## src/rtl/apb2axi_pkg.sv

```systemverilog
// Shared types and constants for the APB-to-AXI bridge.
package apb2axi_pkg;

    localparam int AXI_ADDR_W = 32;
    localparam int AXI_DATA_W = 64;
    localparam int AXI_ID_W   = 4;
    localparam int REQ_TAG_W  = 4;

    localparam logic [1:0] AXI_BURST_INCR = 2'b01;
    localparam logic [1:0] AXI_RESP_OKAY   = 2'b00;
    localparam logic [1:0] AXI_RESP_EXOKAY = 2'b01;
    localparam logic [1:0] AXI_RESP_SLVERR = 2'b10;
    localparam logic [1:0] AXI_RESP_DECERR = 2'b11;

    // Request FIFO entry, MSB first.
    typedef struct packed {
        logic                    is_write;
        logic [AXI_ADDR_W-1:0]   addr;
        logic [AXI_DATA_W-1:0]   wdata;
        logic [AXI_DATA_W/8-1:0] wstrb;
        logic [REQ_TAG_W-1:0]    tag;
    } req_entry_t;

    // Completion FIFO entry, MSB first.
    typedef struct packed {
        logic [REQ_TAG_W-1:0]  tag;
        logic                  is_write;
        logic [1:0]            resp;
        logic [AXI_DATA_W-1:0] rdata;
    } cpl_entry_t;

    localparam int REQ_W = $bits(req_entry_t);
    localparam int CPL_W = $bits(cpl_entry_t);

    typedef enum logic [2:0] {
        ST_IDLE,
        ST_WR_ADDR_DATA,
        ST_WR_RESP,
        ST_RD_ADDR,
        ST_RD_DATA,
        ST_CPL
    } issuer_state_e;

    // AXI AxSIZE encoding for a full-width beat of the given byte count.
    function automatic logic [2:0] axi_size(input int bytes);
        return 3'($clog2(bytes));
    endfunction

endpackage

```

## src/rtl/apb2axi_axi_issuer.sv

```systemverilog
// Single-outstanding AXI4 master: pops a request entry, issues one
// single-beat write or read, and pushes a completion entry.
module apb2axi_axi_issuer
    import apb2axi_pkg::*;
#(
    parameter int ADDR_W = AXI_ADDR_W,
    parameter int DATA_W = AXI_DATA_W,
    parameter int ID_W   = AXI_ID_W,
    parameter int TAG_W  = REQ_TAG_W
) (
    input  logic                                   clk,
    input  logic                                   resetn,
    input  logic                                   req_valid,
    output logic                                   req_ready,
    input  logic [1+ADDR_W+DATA_W+DATA_W/8+TAG_W-1:0] req_data,
    output logic                                   cpl_valid,
    input  logic                                   cpl_ready,
    output logic [TAG_W+1+2+DATA_W-1:0]            cpl_data,
    output logic                                   awvalid,
    input  logic                                   awready,
    output logic [ADDR_W-1:0]                      awaddr,
    output logic [ID_W-1:0]                        awid,
    output logic [7:0]                             awlen,
    output logic [2:0]                             awsize,
    output logic [1:0]                             awburst,
    output logic                                   wvalid,
    input  logic                                   wready,
    output logic [DATA_W-1:0]                      wdata,
    output logic [DATA_W/8-1:0]                    wstrb,
    output logic                                   wlast,
    input  logic                                   bvalid,
    output logic                                   bready,
    input  logic [ID_W-1:0]                        bid,
    input  logic [1:0]                             bresp,
    output logic                                   arvalid,
    input  logic                                   arready,
    output logic [ADDR_W-1:0]                      araddr,
    output logic [ID_W-1:0]                        arid,
    output logic [7:0]                             arlen,
    output logic [2:0]                             arsize,
    output logic [1:0]                             arburst,
    input  logic                                   rvalid,
    output logic                                   rready,
    input  logic [ID_W-1:0]                        rid,
    input  logic [DATA_W-1:0]                      rdata,
    input  logic [1:0]                             rresp,
    input  logic                                   rlast
);

    localparam int STRB_W = DATA_W / 8;
    localparam int REQ_W_L = 1 + ADDR_W + DATA_W + STRB_W + TAG_W;
    localparam logic [2:0] BEAT_SIZE = axi_size(STRB_W);

    issuer_state_e state_q, state_d;
    logic run_q;

    logic              is_write_q, is_write_d;
    logic [ADDR_W-1:0] addr_q, addr_d;
    logic [DATA_W-1:0] wdata_q, wdata_d;
    logic [STRB_W-1:0] wstrb_q, wstrb_d;
    logic [TAG_W-1:0]  tag_q, tag_d;
    logic [1:0]        resp_q, resp_d;
    logic [DATA_W-1:0] rdata_q, rdata_d;
    logic              aw_done_q, aw_done_d;
    logic              w_done_q, w_done_d;

    logic [ID_W-1:0] issued_id;
    logic req_hs, aw_hs, w_hs, b_hs, ar_hs, r_hs, cpl_hs;

    // Request entry fields.
    logic              req_is_write;
    logic [ADDR_W-1:0] req_addr;
    logic [DATA_W-1:0] req_wdata;
    logic [STRB_W-1:0] req_wstrb;
    logic [TAG_W-1:0]  req_tag;

    assign req_is_write = req_data[REQ_W_L-1];
    assign req_addr     = req_data[REQ_W_L-2 -: ADDR_W];
    assign req_wdata    = req_data[TAG_W+STRB_W +: DATA_W];
    assign req_wstrb    = req_data[TAG_W +: STRB_W];
    assign req_tag      = req_data[0 +: TAG_W];

    // All handshake-facing valids/readys decode from registered state only;
    // run_q keeps req_ready low until the first edge after reset release.
    assign req_ready = run_q && (state_q == ST_IDLE);
    assign awvalid   = (state_q == ST_WR_ADDR_DATA) && !aw_done_q;
    assign wvalid    = (state_q == ST_WR_ADDR_DATA) && !w_done_q;
    assign bready    = (state_q == ST_WR_RESP);
    assign arvalid   = (state_q == ST_RD_ADDR);
    assign rready    = (state_q == ST_RD_DATA);
    assign cpl_valid = (state_q == ST_CPL);

    assign req_hs = req_valid && req_ready;
    assign aw_hs  = awvalid && awready;
    assign w_hs   = wvalid && wready;
    assign b_hs   = bvalid && bready;
    assign ar_hs  = arvalid && arready;
    assign r_hs   = rvalid && rready;
    assign cpl_hs = cpl_valid && cpl_ready;

    assign issued_id = ID_W'(tag_q);

    assign awaddr  = addr_q;
    assign awid    = issued_id;
    assign awlen   = 8'd0;
    assign awsize  = BEAT_SIZE;
    assign awburst = AXI_BURST_INCR;
    assign wdata   = wdata_q;
    assign wstrb   = wstrb_q;
    assign wlast   = 1'b1;
    assign araddr  = addr_q;
    assign arid    = issued_id;
    assign arlen   = 8'd0;
    assign arsize  = BEAT_SIZE;
    assign arburst = AXI_BURST_INCR;

    assign cpl_data = {tag_q, is_write_q, resp_q, rdata_q};

    // Next-state and capture logic for the transaction sequencer.
    always_comb begin
        state_d    = state_q;
        is_write_d = is_write_q;
        addr_d     = addr_q;
        wdata_d    = wdata_q;
        wstrb_d    = wstrb_q;
        tag_d      = tag_q;
        resp_d     = resp_q;
        rdata_d    = rdata_q;
        aw_done_d  = aw_done_q;
        w_done_d   = w_done_q;
        case (state_q)
            ST_IDLE: begin
                if (req_hs) begin
                    is_write_d = req_is_write;
                    addr_d     = req_addr;
                    wdata_d    = req_wdata;
                    wstrb_d    = req_wstrb;
                    tag_d      = req_tag;
                    resp_d     = AXI_RESP_OKAY;
                    rdata_d    = '0;
                    aw_done_d  = 1'b0;
                    w_done_d   = 1'b0;
                    state_d    = req_is_write ? ST_WR_ADDR_DATA : ST_RD_ADDR;
                end
            end
            ST_WR_ADDR_DATA: begin
                aw_done_d = aw_done_q | aw_hs;
                w_done_d  = w_done_q | w_hs;
                // Both channels done, possibly finishing in the same cycle.
                if ((aw_done_q | aw_hs) && (w_done_q | w_hs)) begin
                    aw_done_d = 1'b0;
                    w_done_d  = 1'b0;
                    state_d   = ST_WR_RESP;
                end
            end
            ST_WR_RESP: begin
                if (b_hs) begin
                    resp_d  = (bid != issued_id) ? AXI_RESP_SLVERR : bresp;
                    state_d = ST_CPL;
                end
            end
            ST_RD_ADDR: begin
                if (ar_hs) begin
                    state_d = ST_RD_DATA;
                end
            end
            ST_RD_DATA: begin
                if (r_hs) begin
                    resp_d  = ((rid != issued_id) || !rlast) ? AXI_RESP_SLVERR : rresp;
                    rdata_d = rdata;
                    state_d = ST_CPL;
                end
            end
            ST_CPL: begin
                if (cpl_hs) begin
                    state_d = ST_IDLE;
                end
            end
            default: state_d = ST_IDLE;
        endcase
    end

    // State register; reset drops any in-flight transaction.
    always_ff @(posedge clk or negedge resetn) begin
        if (!resetn) begin
            state_q <= ST_IDLE;
            run_q   <= 1'b0;
        end else begin
            state_q <= state_d;
            run_q   <= 1'b1;
        end
    end

    // Captured request fields, response and progress flags.
    always_ff @(posedge clk or negedge resetn) begin
        if (!resetn) begin
            is_write_q <= 1'b0;
            addr_q     <= '0;
            wdata_q    <= '0;
            wstrb_q    <= '0;
            tag_q      <= '0;
            resp_q     <= '0;
            rdata_q    <= '0;
            aw_done_q  <= 1'b0;
            w_done_q   <= 1'b0;
        end else begin
            is_write_q <= is_write_d;
            addr_q     <= addr_d;
            wdata_q    <= wdata_d;
            wstrb_q    <= wstrb_d;
            tag_q      <= tag_d;
            resp_q     <= resp_d;
            rdata_q    <= rdata_d;
            aw_done_q  <= aw_done_d;
            w_done_q   <= w_done_d;
        end
    end

endmodule
```

## config.mk

```make
export PLATFORM = asap7
export DESIGN_NAME = apb2axi_axi_issuer
export DESIGN_NICKNAME = d
export VERILOG_FILES = /design/src/rtl/apb2axi_pkg.sv /design/src/rtl/apb2axi_axi_issuer.sv
export SDC_FILE = /design/constraint.sdc
export NUM_CORES = 1
export LEC_CHECK = 0
export ABC_AREA = 1
export BUFFER_PORTS_ARGS = -buffer_cell BUFx4_ASAP7_75t_R
export CAP_MARGIN = 20
export CORE_MARGIN = 2
export CORE_UTILIZATION = 45
export CORNER = BC
export CTS_CLUSTER_DIAMETER = 30
export DETAILED_ROUTE_END_ITERATION = 7
export PLACE_DENSITY_LB_ADDON = 0.15
export SLEW_MARGIN = 25
export SYNTH_ARGS = -nofsm -noshare
export SYNTH_HDL_FRONTEND = slang
export SYNTH_SLANG_ARGS = --single-unit
export TNS_END_PERCENT = 10
```

## constraint.sdc

```tcl
# times in ps, capacitances in fF
create_clock -name clk -period 174 [get_ports clk]
set_clock_uncertainty 10 [all_clocks]
set_input_delay 34.8 -clock clk [delete_from_list [all_inputs] [get_ports clk]]
set_output_delay 34.8 -clock clk [all_outputs]
set_load 0.5 [all_outputs]
```

==> impl_metrics.toml, run 1 <==
[cells_and_area]
drive_gt1_share_pct = 52.49
area_growth_pct = 78.60
fin_util_pct = 82.41
antenna_cells = 0
layout.nets = 2234

[pwr]
p_switching_mw = 3.800
clock_power_share_pct = 12.7
comb_power_share_pct = 55.9
p_per_area_nw_per_um2 = 45110
p_int_mw = 6.786
swShare_pct = 35.90
peakVddDrop_mv = 17.95
p_leak_nw = 129.2
total_power_mw = 10.59
p_seq_share_pct = 31.5

[run_status]
violations = "setup timing"
status = "finished, violations left"

[run]
cap_violations = 0

[synthesis]
synth.distinct_cells = 27
synth-seq-area-share_pct = 52.22
yosys.area.top_type_share_pct = 52.22
synthTopCellsByCount = "INVx1 (254), DFFASRHQNx1 (181), NOR2x1 (120)"
ys_top_cells_by_area = "DFFASRHQNx1 (52%), INVx1 (8.5%), NOR2x1 (8.0%)"
syn_area_per_cell_um2 = 0.1349
syn_inst = 974
netlist_area_um2 = 131.4
yosysMostFrequentCell = "INVx1"
synth_top_flop_cell = "DFFASRHQNx1"
yosysWarnings = 1
ys_async_sr_fraction_pct = 100.0
synth.largest_area_cell = "DFFASRHQNx1"
synth-seq-cells = 181

[detailed_routing]
drt-initial-drc-count = 309
wl_per_cell_um = 2.426
dr.pass1.iters = 4
vias = 13670
antenna_left = 0
drc = 0
via_per_inst = 6.282
wl_mm = 5.280

[clock_tree]
cts_buffers = 17
clock-sinks = 181
clockBufferDepth = 2
cts_tree = "built"
clk_root_buffer_cell = "BUFx4"
clk_pin_slew_worst_paths_ps = 14
clk_latency_ps = 63
htreeDepth = 4

[floorplan]
coreArea_um2 = 284.7
rows = 62
die-height_um = 21.09
start_util_pct = 46.14
io_pins = 444
floorplan.die.width_um = 21.09
die_area_um2 = 444.7

[worst_setup_path]
start_kind = "flip-flop"
crit_arrival_ps = 189
end_kind = "output port"
critPathMaxFanout = 5
required_ps = 129
criticalPathCategory = "flip-flop to output port"
r2r-start = "state_q[1]$_DFFE_PN0P_"
crit_start = "state_q[0]$_DFFE_PN0P_"

[global_routing]
grtUsageTotal_pct = 12.18
grt_pass1_wl_mm = 6.749
grt-ovfl-total = 0
grt_max_degree = 65
grt_pass1_vias = 11950

[placement]
preCtsSetupSlack_ps = -17.60
dp_hpwl_mm = 3.136
portBuffers = 416
place_congestion = 0.5949

[timing]
setup_violations = 401
setup_slack_ps = -60.13
fmax_mhz = 4271
fin_hold_ws_ps = 2.435
rsz0062_at_grt = "yes"
tightest_slew_ps = 114.3
period_minus_slack_ps = 234.1
fin_crit_sh_pct = 134.6
slew_headroom_pct = 64.29
hold_viol = 0
drv_slew = 0

[worst_hold_path]
hp-start = "rdata[6]"
hp-class = "input port to flip-flop"
-- per-stage QoR --
step	std cells	TNS (ps)	area, µm²
after global placement	1656	-2047	183.0
after detailed placement	1656	-2364	183.0
final	2176	-6819	234.7
after CTS	2056	-5905	222.0
after global routing	2176	-8828	234.7
after floorplan	1181	-3918	141.3
-- worst paths after layout --
kind                                                 to  slack [ps]  depth (start not counted)
worst max-delay path                          cpl_valid         -60                          5
worst min-delay path             rdata_q[6]$_DFFE_PN0P_           2                          5
worst max register to register  rdata_q[16]$_DFFE_PN0P_         -36                          8
worst min register to register   rdata_q[1]$_DFFE_PN0P_          28                          1
max in group asynchronous         wdata[38]$_DFFE_PN0P_         103                          4
min in group asynchronous         wdata[12]$_DFFE_PN0P_           8                          4
-- cell type report --
type	count	area, µm²
Clock buffer	23	4.330
Clock inverter	9	0.8019
Fill cell	1054	50.08
Inverter	255	11.78
Multi-Input combinational cell	416	43.04
Sequential cell	181	68.61
Tap cell	124	3.616
Tie cell	209	9.142
Timing Repair Buffer	959	93.34
-- registers in the layout, indices dropped and copies added, names as in the netlist --
| signal | count |
|---|---|
| wdata | 64 |
| run_q | 1 |
| araddr | 32 |
| arid | 4 |
| wstrb | 8 |
| is_write_q | 1 |
| w_done_q | 1 |
| aw_done_q | 1 |
| rdata_q | 64 |
| state_q | 3 |
| resp_q | 2 |
-- cell families (layout without fill, tap and decap cells) --
group / after synthesis / in the layout / share of synthesized area, %
flops: 181 / 181 / 52.22
simple gates: 215 / 217 / 15.55
other cells: 2 / 209 / 0.06658
xor+xnor: 8 / 8 / 0.9765
buf+inv: 377 / 1246 / 16.63
compound gates: 191 / 191 / 14.56
-- routing by layer --
metal  routed length (µm)  global-route usage [%]
M2                   1452                   23.07
M3                   2592                   24.69
M4                    861                   7.507
M5                    373                   4.500
M6                      0                  0.1541
M7                      0                       0
-- critical path: stages, from the launching register on --
cell         delay, ps
DFFASRHQNx1         49
BUFx3               23
INVx2                8
BUFx6f              12
AND3x1              19
BUFx4f              13
-- what timing repair did --
action | CTS | global route
gates cloned | 6 | 15
hold endpoints to repair | 200 | 91
pin swaps | 17 | 23
resized for setup | 311 | 73
hold buffers | 343 | 97
setup buffers | 19 | 8
setup endpoints to repair | 400 | 402
-- power groups by stage --
stage                     Combinational [mW]  Sequential [mW]  Clock [mW]
after floorplan                         2.70             3.18           0
after global placement                  4.67             3.26           0
after detailed placement                4.71             3.26           0
after CTS                               5.44             3.26        1.34
after global routing                    6.12             3.36        1.39
final                                   5.91             3.33        1.34
-- layout by cell type, fill, tap and decap left out, types with 5 or more instances in the layout --
master / count
BUFx2: 442
INVx1: 215
BUFx4: 201
BUFx4f: 200
TIEHIx1: 189
DFFASRHQNx1: 181
AO21x1: 112
NOR2x1: 94
OAI21x1: 70
OR4x1: 64
BUFx6f: 55
BUFx3: 44
INVx2: 37
NOR2x2: 28
TIELOx1: 20
BUFx12f: 17
BUFx10: 16
NAND2x1: 8
AND3x1: 7
AOI21x1: 6
INVx3: 5
NAND3x1: 5
Note: power is estimated with default switching activity, not from simulation.
==> run 2: changes to the inputs <==
GPL_ROUTABILITY_DRIVEN = 0   (was not set)
HOLD_SLACK_MARGIN = 10.0   (was not set)
SKIP_LAST_GASP = 1   (was not set)
==> run 2 against run 1 <==
The flow still finishes with violations (setup timing). Flip-flop and latch count stayed put. First-iteration DRC count increased by 4.9%. Non-clock buffer count rose by 73. Via count is 1.6% higher. Register-to-register slack got worse by 7 ps. Cell count rose by 3.4%. Sequential power down 1%. Global-route usage fell by 0.39 points. Largest power group unchanged. Highest routed layer is now M7.
==> impl_metrics.toml, run 2 (synthesis gave the netlist of run 1 again) <==
[run_status]
status = "finished, violations left"
violations = "setup timing"

[timing]
fmax_mhz = 4254
fin_crit_sh_pct = 135.1
rsz0062_at_grt = "yes"
tightest_slew_ps = 138.0
setup_slack_ps = -61.05
hold_viol = 0
setup_violations = 400
drv_slew = 0
setup_tns_ps = -7949
period_minus_slack_ps = 235.1
slew_headroom_pct = 56.88

[cells_and_area]
layout_commonest_cell = "BUFx2"
fin_cells = 2249
antenna_cells = 0
area_growth_pct = 78.54
multi_input_area_um2 = 42.19
seq_area_um2 = 68.61
n_fill_cell = 1050
final_cell_mix = "BUFx2 (523), BUFx4 (397), INVx1 (243)"
layout.nets = 2307
drive_gt1_share_pct = 52.28

[placement]
portBuffers = 416
dp_cells = 1656
dp_hpwl_mm = 3.136

[worst_setup_path]
rr_worst_depth = 4
rrSetupSlack_ps = -43
r2r-start = "state_q[2]$_DFFE_PN0P_"
required_ps = 129
criticalPathCategory = "flip-flop to output port"
r2r_end = "rdata_q[13]$_DFFE_PN0P_"
critPathMaxFanout = 5
slowest_delay_ps = 49
critPathTopFamily = "buffers and inverters"
crit_arrival_ps = 190
start_kind = "flip-flop"
end_kind = "output port"
slowest_stage = "DFFASRHQNx1"
worst-path-buf-inv = 4
crit_chain = "BUFx3, INVx2, BUFx6f, AND3x1, BUFx4f"

[floorplan]
rows = 62
floorplan.die.width_um = 21.09
die-height_um = 21.09
start_util_pct = 46.14
coreArea_um2 = 284.7
io_pins = 444
die_area_um2 = 444.7

[detailed_routing]
m2Wirelength_mm = 1.412
dr.pass1.iters = 4
wl_m3_mm = 2.563
antenna_left = 0
vias = 13890
wl_per_cell_um = 2.320
via_per_inst = 6.176
wl_m4_um = 896
drt-initial-drc-count = 324
wl_mm = 5.217
drc = 0

[worst_hold_path]
hold_path_end = "rdata_q[3]$_DFFE_PN0P_"
min_path_cells = 6
hp-class = "input port to flip-flop"
hp-start = "rdata[3]"

[clock_tree]
cts_tree = "built"
clk_pin_slew_worst_paths_ps = 14
clock-sinks = 181
clk_latency_ps = 64
cts_buffers = 17
clk_root_buffer_cell = "BUFx4"
clockBufferDepth = 2
htreeDepth = 4

[pwr]
p_seq_share_pct = 31.8
p_int_mw = 6.744
peakVddDrop_mv = 17.51
p_leak_nw = 125.5
swShare_pct = 34.78
comb_power_share_pct = 55.2
p_per_area_nw_per_um2 = 44080
clock_power_share_pct = 13.0
p_switching_mw = 3.596

[global_routing]
grt_pass1_vias = 11730
grt_pass1_wl_mm = 6.557
grt_max_degree = 65
grt-ovfl-total = 0
grtUsageTotal_pct = 11.80

[run]
cap_violations = 0
[run 2: metrics by stage]
step	setup WS [ps]	hold slack [ps]	instance area [µm²]	utilization (%)	total power [mW]
floorplan	-23.96	7.896	141.3	-	5.888
global placement	-16.42	27.65	183.0	64.27	7.938
detailed placement	-17.60	27.97	183.0	64.27	7.977
CTS	-61.55	-14.33	218.2	76.64	9.801
global route	-66.71	9.733	234.6	82.39	10.61
finish	-61.05	11.55	234.6	82.39	10.34
[run 2: layer usage]
layer | up-vias | share of wire, % | GRT usage [%]
M7 | - | 0.058 | 0
M6 | 2 | 0 | 0
M5 | 4 | 6.5 | 4.765
M4 | 279 | 17 | 7.702
M3 | 1398 | 49 | 23.09
M2 | 7244 | 27 | 22.65
M1 | 4962 | - | -
[run 2: area by class of cell]
| class | count | area share [%] |
|---|---|---|
| clock buffer | 23 | 1.846 |
| clock inverter | 9 | 0.3418 |
| inverter | 255 | 4.848 |
| multi-input combinational | 416 | 17.99 |
| sequential | 181 | 29.25 |
| tap | 124 | 1.541 |
| tie | 209 | 3.897 |
| timing repair buffer | 1032 | 40.29 |
[run 2: worst register-to-register path, delay by kind of cell, from the launching register on]
family / cells / stage delay (ps)
flip-flops: 1 / 49
buffers and inverters: 2 / 46
AO/OA/AOI/OAI: 1 / 8
AND/OR/NAND/NOR: 1 / 90
[run 2: what timing repair did]
action / 4_1_cts / 5_1_grt
gates cloned: 6 / 8
hold buffers: 343 / 178
setup buffers: 19 / 7
endpoints found under the hold margin: 302 / 138
resized for setup: 83 / 31
endpoints found under the setup margin: 400 / 402
pin swaps: 7 / 8
[run 2: how the worst max path moves through the flow]
stage / startpoint / end / slack [ps] / cells past startpoint
6_report: state_q[0]$_DFFE_PN0P_ / cpl_valid / -61 / 5
5_1_grt: state_q[0]$_DFFE_PN0P_ / cpl_valid / -67 / 5
4_1_cts: state_q[0]$_DFFE_PN0P_ / cpl_valid / -62 / 5
3_5_place_dp: state_q[1]$_DFFE_PN0P_ / wdata[8]$_DFFE_PN0P_ / -18 / 7
3_3_place_gp: state_q[0]$_DFFE_PN0P_ / state_q[1]$_DFFE_PN0P_ / -16 / 7
2_1_floorplan: state_q[0]$_DFFE_PN0P_ / arid[0]$_DFFE_PN0P_ / -24 / 7
[run 2: power groups by stage]
stage,combinational (mW),clock (mW),sequential (mW)
after detailed placement,4.71,0,3.26
after global placement,4.67,0,3.26
after global routing,5.91,1.39,3.32
final,5.70,1.35,3.29
after CTS,5.22,1.34,3.24
after floorplan,2.70,0,3.18
==> run 3: changes to the inputs <==
GPL_TIMING_DRIVEN = 0   (was not set)
==> run 3 against run 2 <==
Worst setup slack improved by 9.6 ps. Die area stayed put. First-iteration DRC count down 38%. Critical endpoint is now rdata_q[8]$_DFFE_PN0P_. Via count rose by 5.1%. Sequential power about the same. Flip-flop and latch count did not move. The run still ends with setup timing unresolved. Critical path type is now flip-flop to flip-flop. Core utilization grew 3.6 points. Maximum frequency increased by 4.3%.
==> impl_metrics.toml, run 3 (synthesis gave the netlist of run 1 again) <==
[pwr]
clock_power_share_pct = 12.0
p_leak_nw = 132.3
p_int_mw = 6.791
p_per_area_nw_per_um2 = 42800
swShare_pct = 35.21
p_seq_share_pct = 31.4
comb_power_share_pct = 56.6
p_switching_mw = 3.690
peakVddDrop_mv = 17.67

[worst_setup_path]
required_ps = 211
rr_worst_depth = 11
critPathMaxFanout = 10
crit_arrival_ps = 262
crit_chain = "BUFx3, NAND2x2, BUFx6f, NOR2x2, BUFx6f, NAND2x2, AND3x4, BUFx12f, BUFx4f, BUFx12f, OAI21x1"
rrSetupSlack_ps = -51
end_kind = "flip-flop"
criticalPathCategory = "flip-flop to flip-flop"
slowest_delay_ps = 44
start_kind = "flip-flop"
slowest_stage = "DFFASRHQNx1"

[run]
cap_violations = 0

[cells_and_area]
layout_commonest_cell = "BUFx2"
layout.nets = 2440
area_growth_pct = 86.36
final_cell_mix = "BUFx2 (674), BUFx4 (407), INVx1 (251)"
fin_cells = 2380
antenna_cells = 0
drive_gt1_share_pct = 54.74

[timing]
tightest_slew_ps = 217.6
slew_headroom_pct = 32.00
rsz0062_at_grt = "yes"
hold_viol = 0
setup_violations = 402
setup_slack_ps = -51.44
fin_crit_sh_pct = 129.6
setup_tns_ps = -11081
period_minus_slack_ps = 225.4
fmax_mhz = 4436
drv_slew = 0
fin_hold_ws_ps = 12.67

[placement]
dp_cells = 1723
portBuffers = 416
dp_hpwl_mm = 3.225

[detailed_routing]
m2Wirelength_mm = 1.476
drt-initial-drc-count = 200
dr.pass1.iters = 4
wl_m3_mm = 2.744
drc = 0
wl_m4_um = 934
vias = 14600
wl_mm = 5.533
via_per_inst = 6.134
antenna_left = 0
wl_per_cell_um = 2.325

[floorplan]
io_pins = 444
coreArea_um2 = 284.7
floorplan.die.width_um = 21.09
rows = 62
die_area_um2 = 444.7
die-height_um = 21.09
start_util_pct = 46.14

[clock_tree]
clk_latency_ps = 66
htreeDepth = 4
clock-sinks = 181
clockBufferDepth = 2
clk_pin_slew_worst_paths_ps = 15
cts_tree = "built"
cts_buffers = 17
clk_root_buffer_cell = "BUFx4"

[global_routing]
grt_pass1_vias = 11980
grt-ovfl-total = 0
grt_pass1_wl_mm = 6.675
grt_max_degree = 65
grtUsageTotal_pct = 12.04

[run_status]
violations = "setup timing"
status = "finished, violations left"

[worst_hold_path]
hp-class = "input port to flip-flop"
min_path_cells = 5
run 3: cell types whose count changed in the layout (fill, tap and decap cells not counted), moves of 3 or more:
cell / previous run / this run
BUFx2: 523 / 674
BUFx6f: 46 / 20
BUFx3: 47 / 30
BUFx12f: 13 / 26
BUFx4: 397 / 407
INVx1: 243 / 251
INVx2: 9 / 1
BUFx4f: 6 / 9
CKINVDCx5p33: 0 / 3
run 3: power groups by stage:
stage	Combinational, mW	Sequential, mW	Clock [mW]
floorplan	2.70	3.18	0
global placement	4.92	3.26	0
detailed placement	4.97	3.26	0
CTS	5.43	3.21	1.25
global route	6.14	3.32	1.30
finish	5.93	3.29	1.26
run 3: layout make-up:
type | instances | area (µm²)
Tap cell | 124 | 3.616
Multi-Input combinational cell | 414 | 42.11
Inverter | 255 | 11.28
Buffer | 122 | 13.46
Clock buffer | 18 | 3.441
Fill cell | 912 | 39.88
Tie cell | 209 | 9.142
Sequential cell | 181 | 68.61
Clock inverter | 12 | 1.997
Timing Repair Buffer | 1045 | 91.21
run 3: worst paths after layout:
check,to,start
min in group asynchronous,wdata[18]$_DFFE_PN0P_,resetn
setup / recovery,rdata_q[8]$_DFFE_PN0P_,state_q[0]$_DFFE_PN0P_
setup reg to reg,rdata_q[8]$_DFFE_PN0P_,state_q[0]$_DFFE_PN0P_
hold reg to reg,rdata_q[9]$_DFFE_PN0P_,rdata_q[9]$_DFFE_PN0P_
max in group asynchronous,wdata[1]$_DFFE_PN0P_,resetn
hold / removal,wdata[0]$_DFFE_PN0P_,req_data[12]
run 3: timing repair:
action,CTS,global route
hold buffers,356,234
cloned,4,4
pin swaps,5,6
endpoints found under the setup margin,402,402
gates resized for setup,62,54
setup buffers,16,13
hold endpoints to repair,235,138
run 3: layer usage:
layer / up-vias / global-route usage [%] / part of all wire, %
M1: 5222 / - / -
M2: 7534 / 23.47 / 27
M3: 1522 / 23.19 / 50
M4: 320 / 7.711 / 17
M5: 2 / 5.112 / 6.8
M6: 0 / 0 / 0
M7: - / 0 / 0
run 3: stage by stage:
step	setup WS (ps)	cell area (µm²)	utilization, %	power, mW
after floorplan	-23.96	141.3	-	5.888
after global placement	-40.18	187.3	65.79	8.179
after detailed placement	-41.82	188.0	66.02	8.224
after CTS	-50.92	223.8	78.58	9.895
after global routing	-56.99	244.9	86.00	10.76
final	-51.44	244.9	86.00	10.48
run 3: critical path: cells and delay by family, from the launching register on:
kind / cells / cell delay, ps
buffers and inverters: 6 / 94
AND/OR/NAND/NOR: 4 / 45
flip-flops: 1 / 44
AO/OA/AOI/OAI: 1 / 9
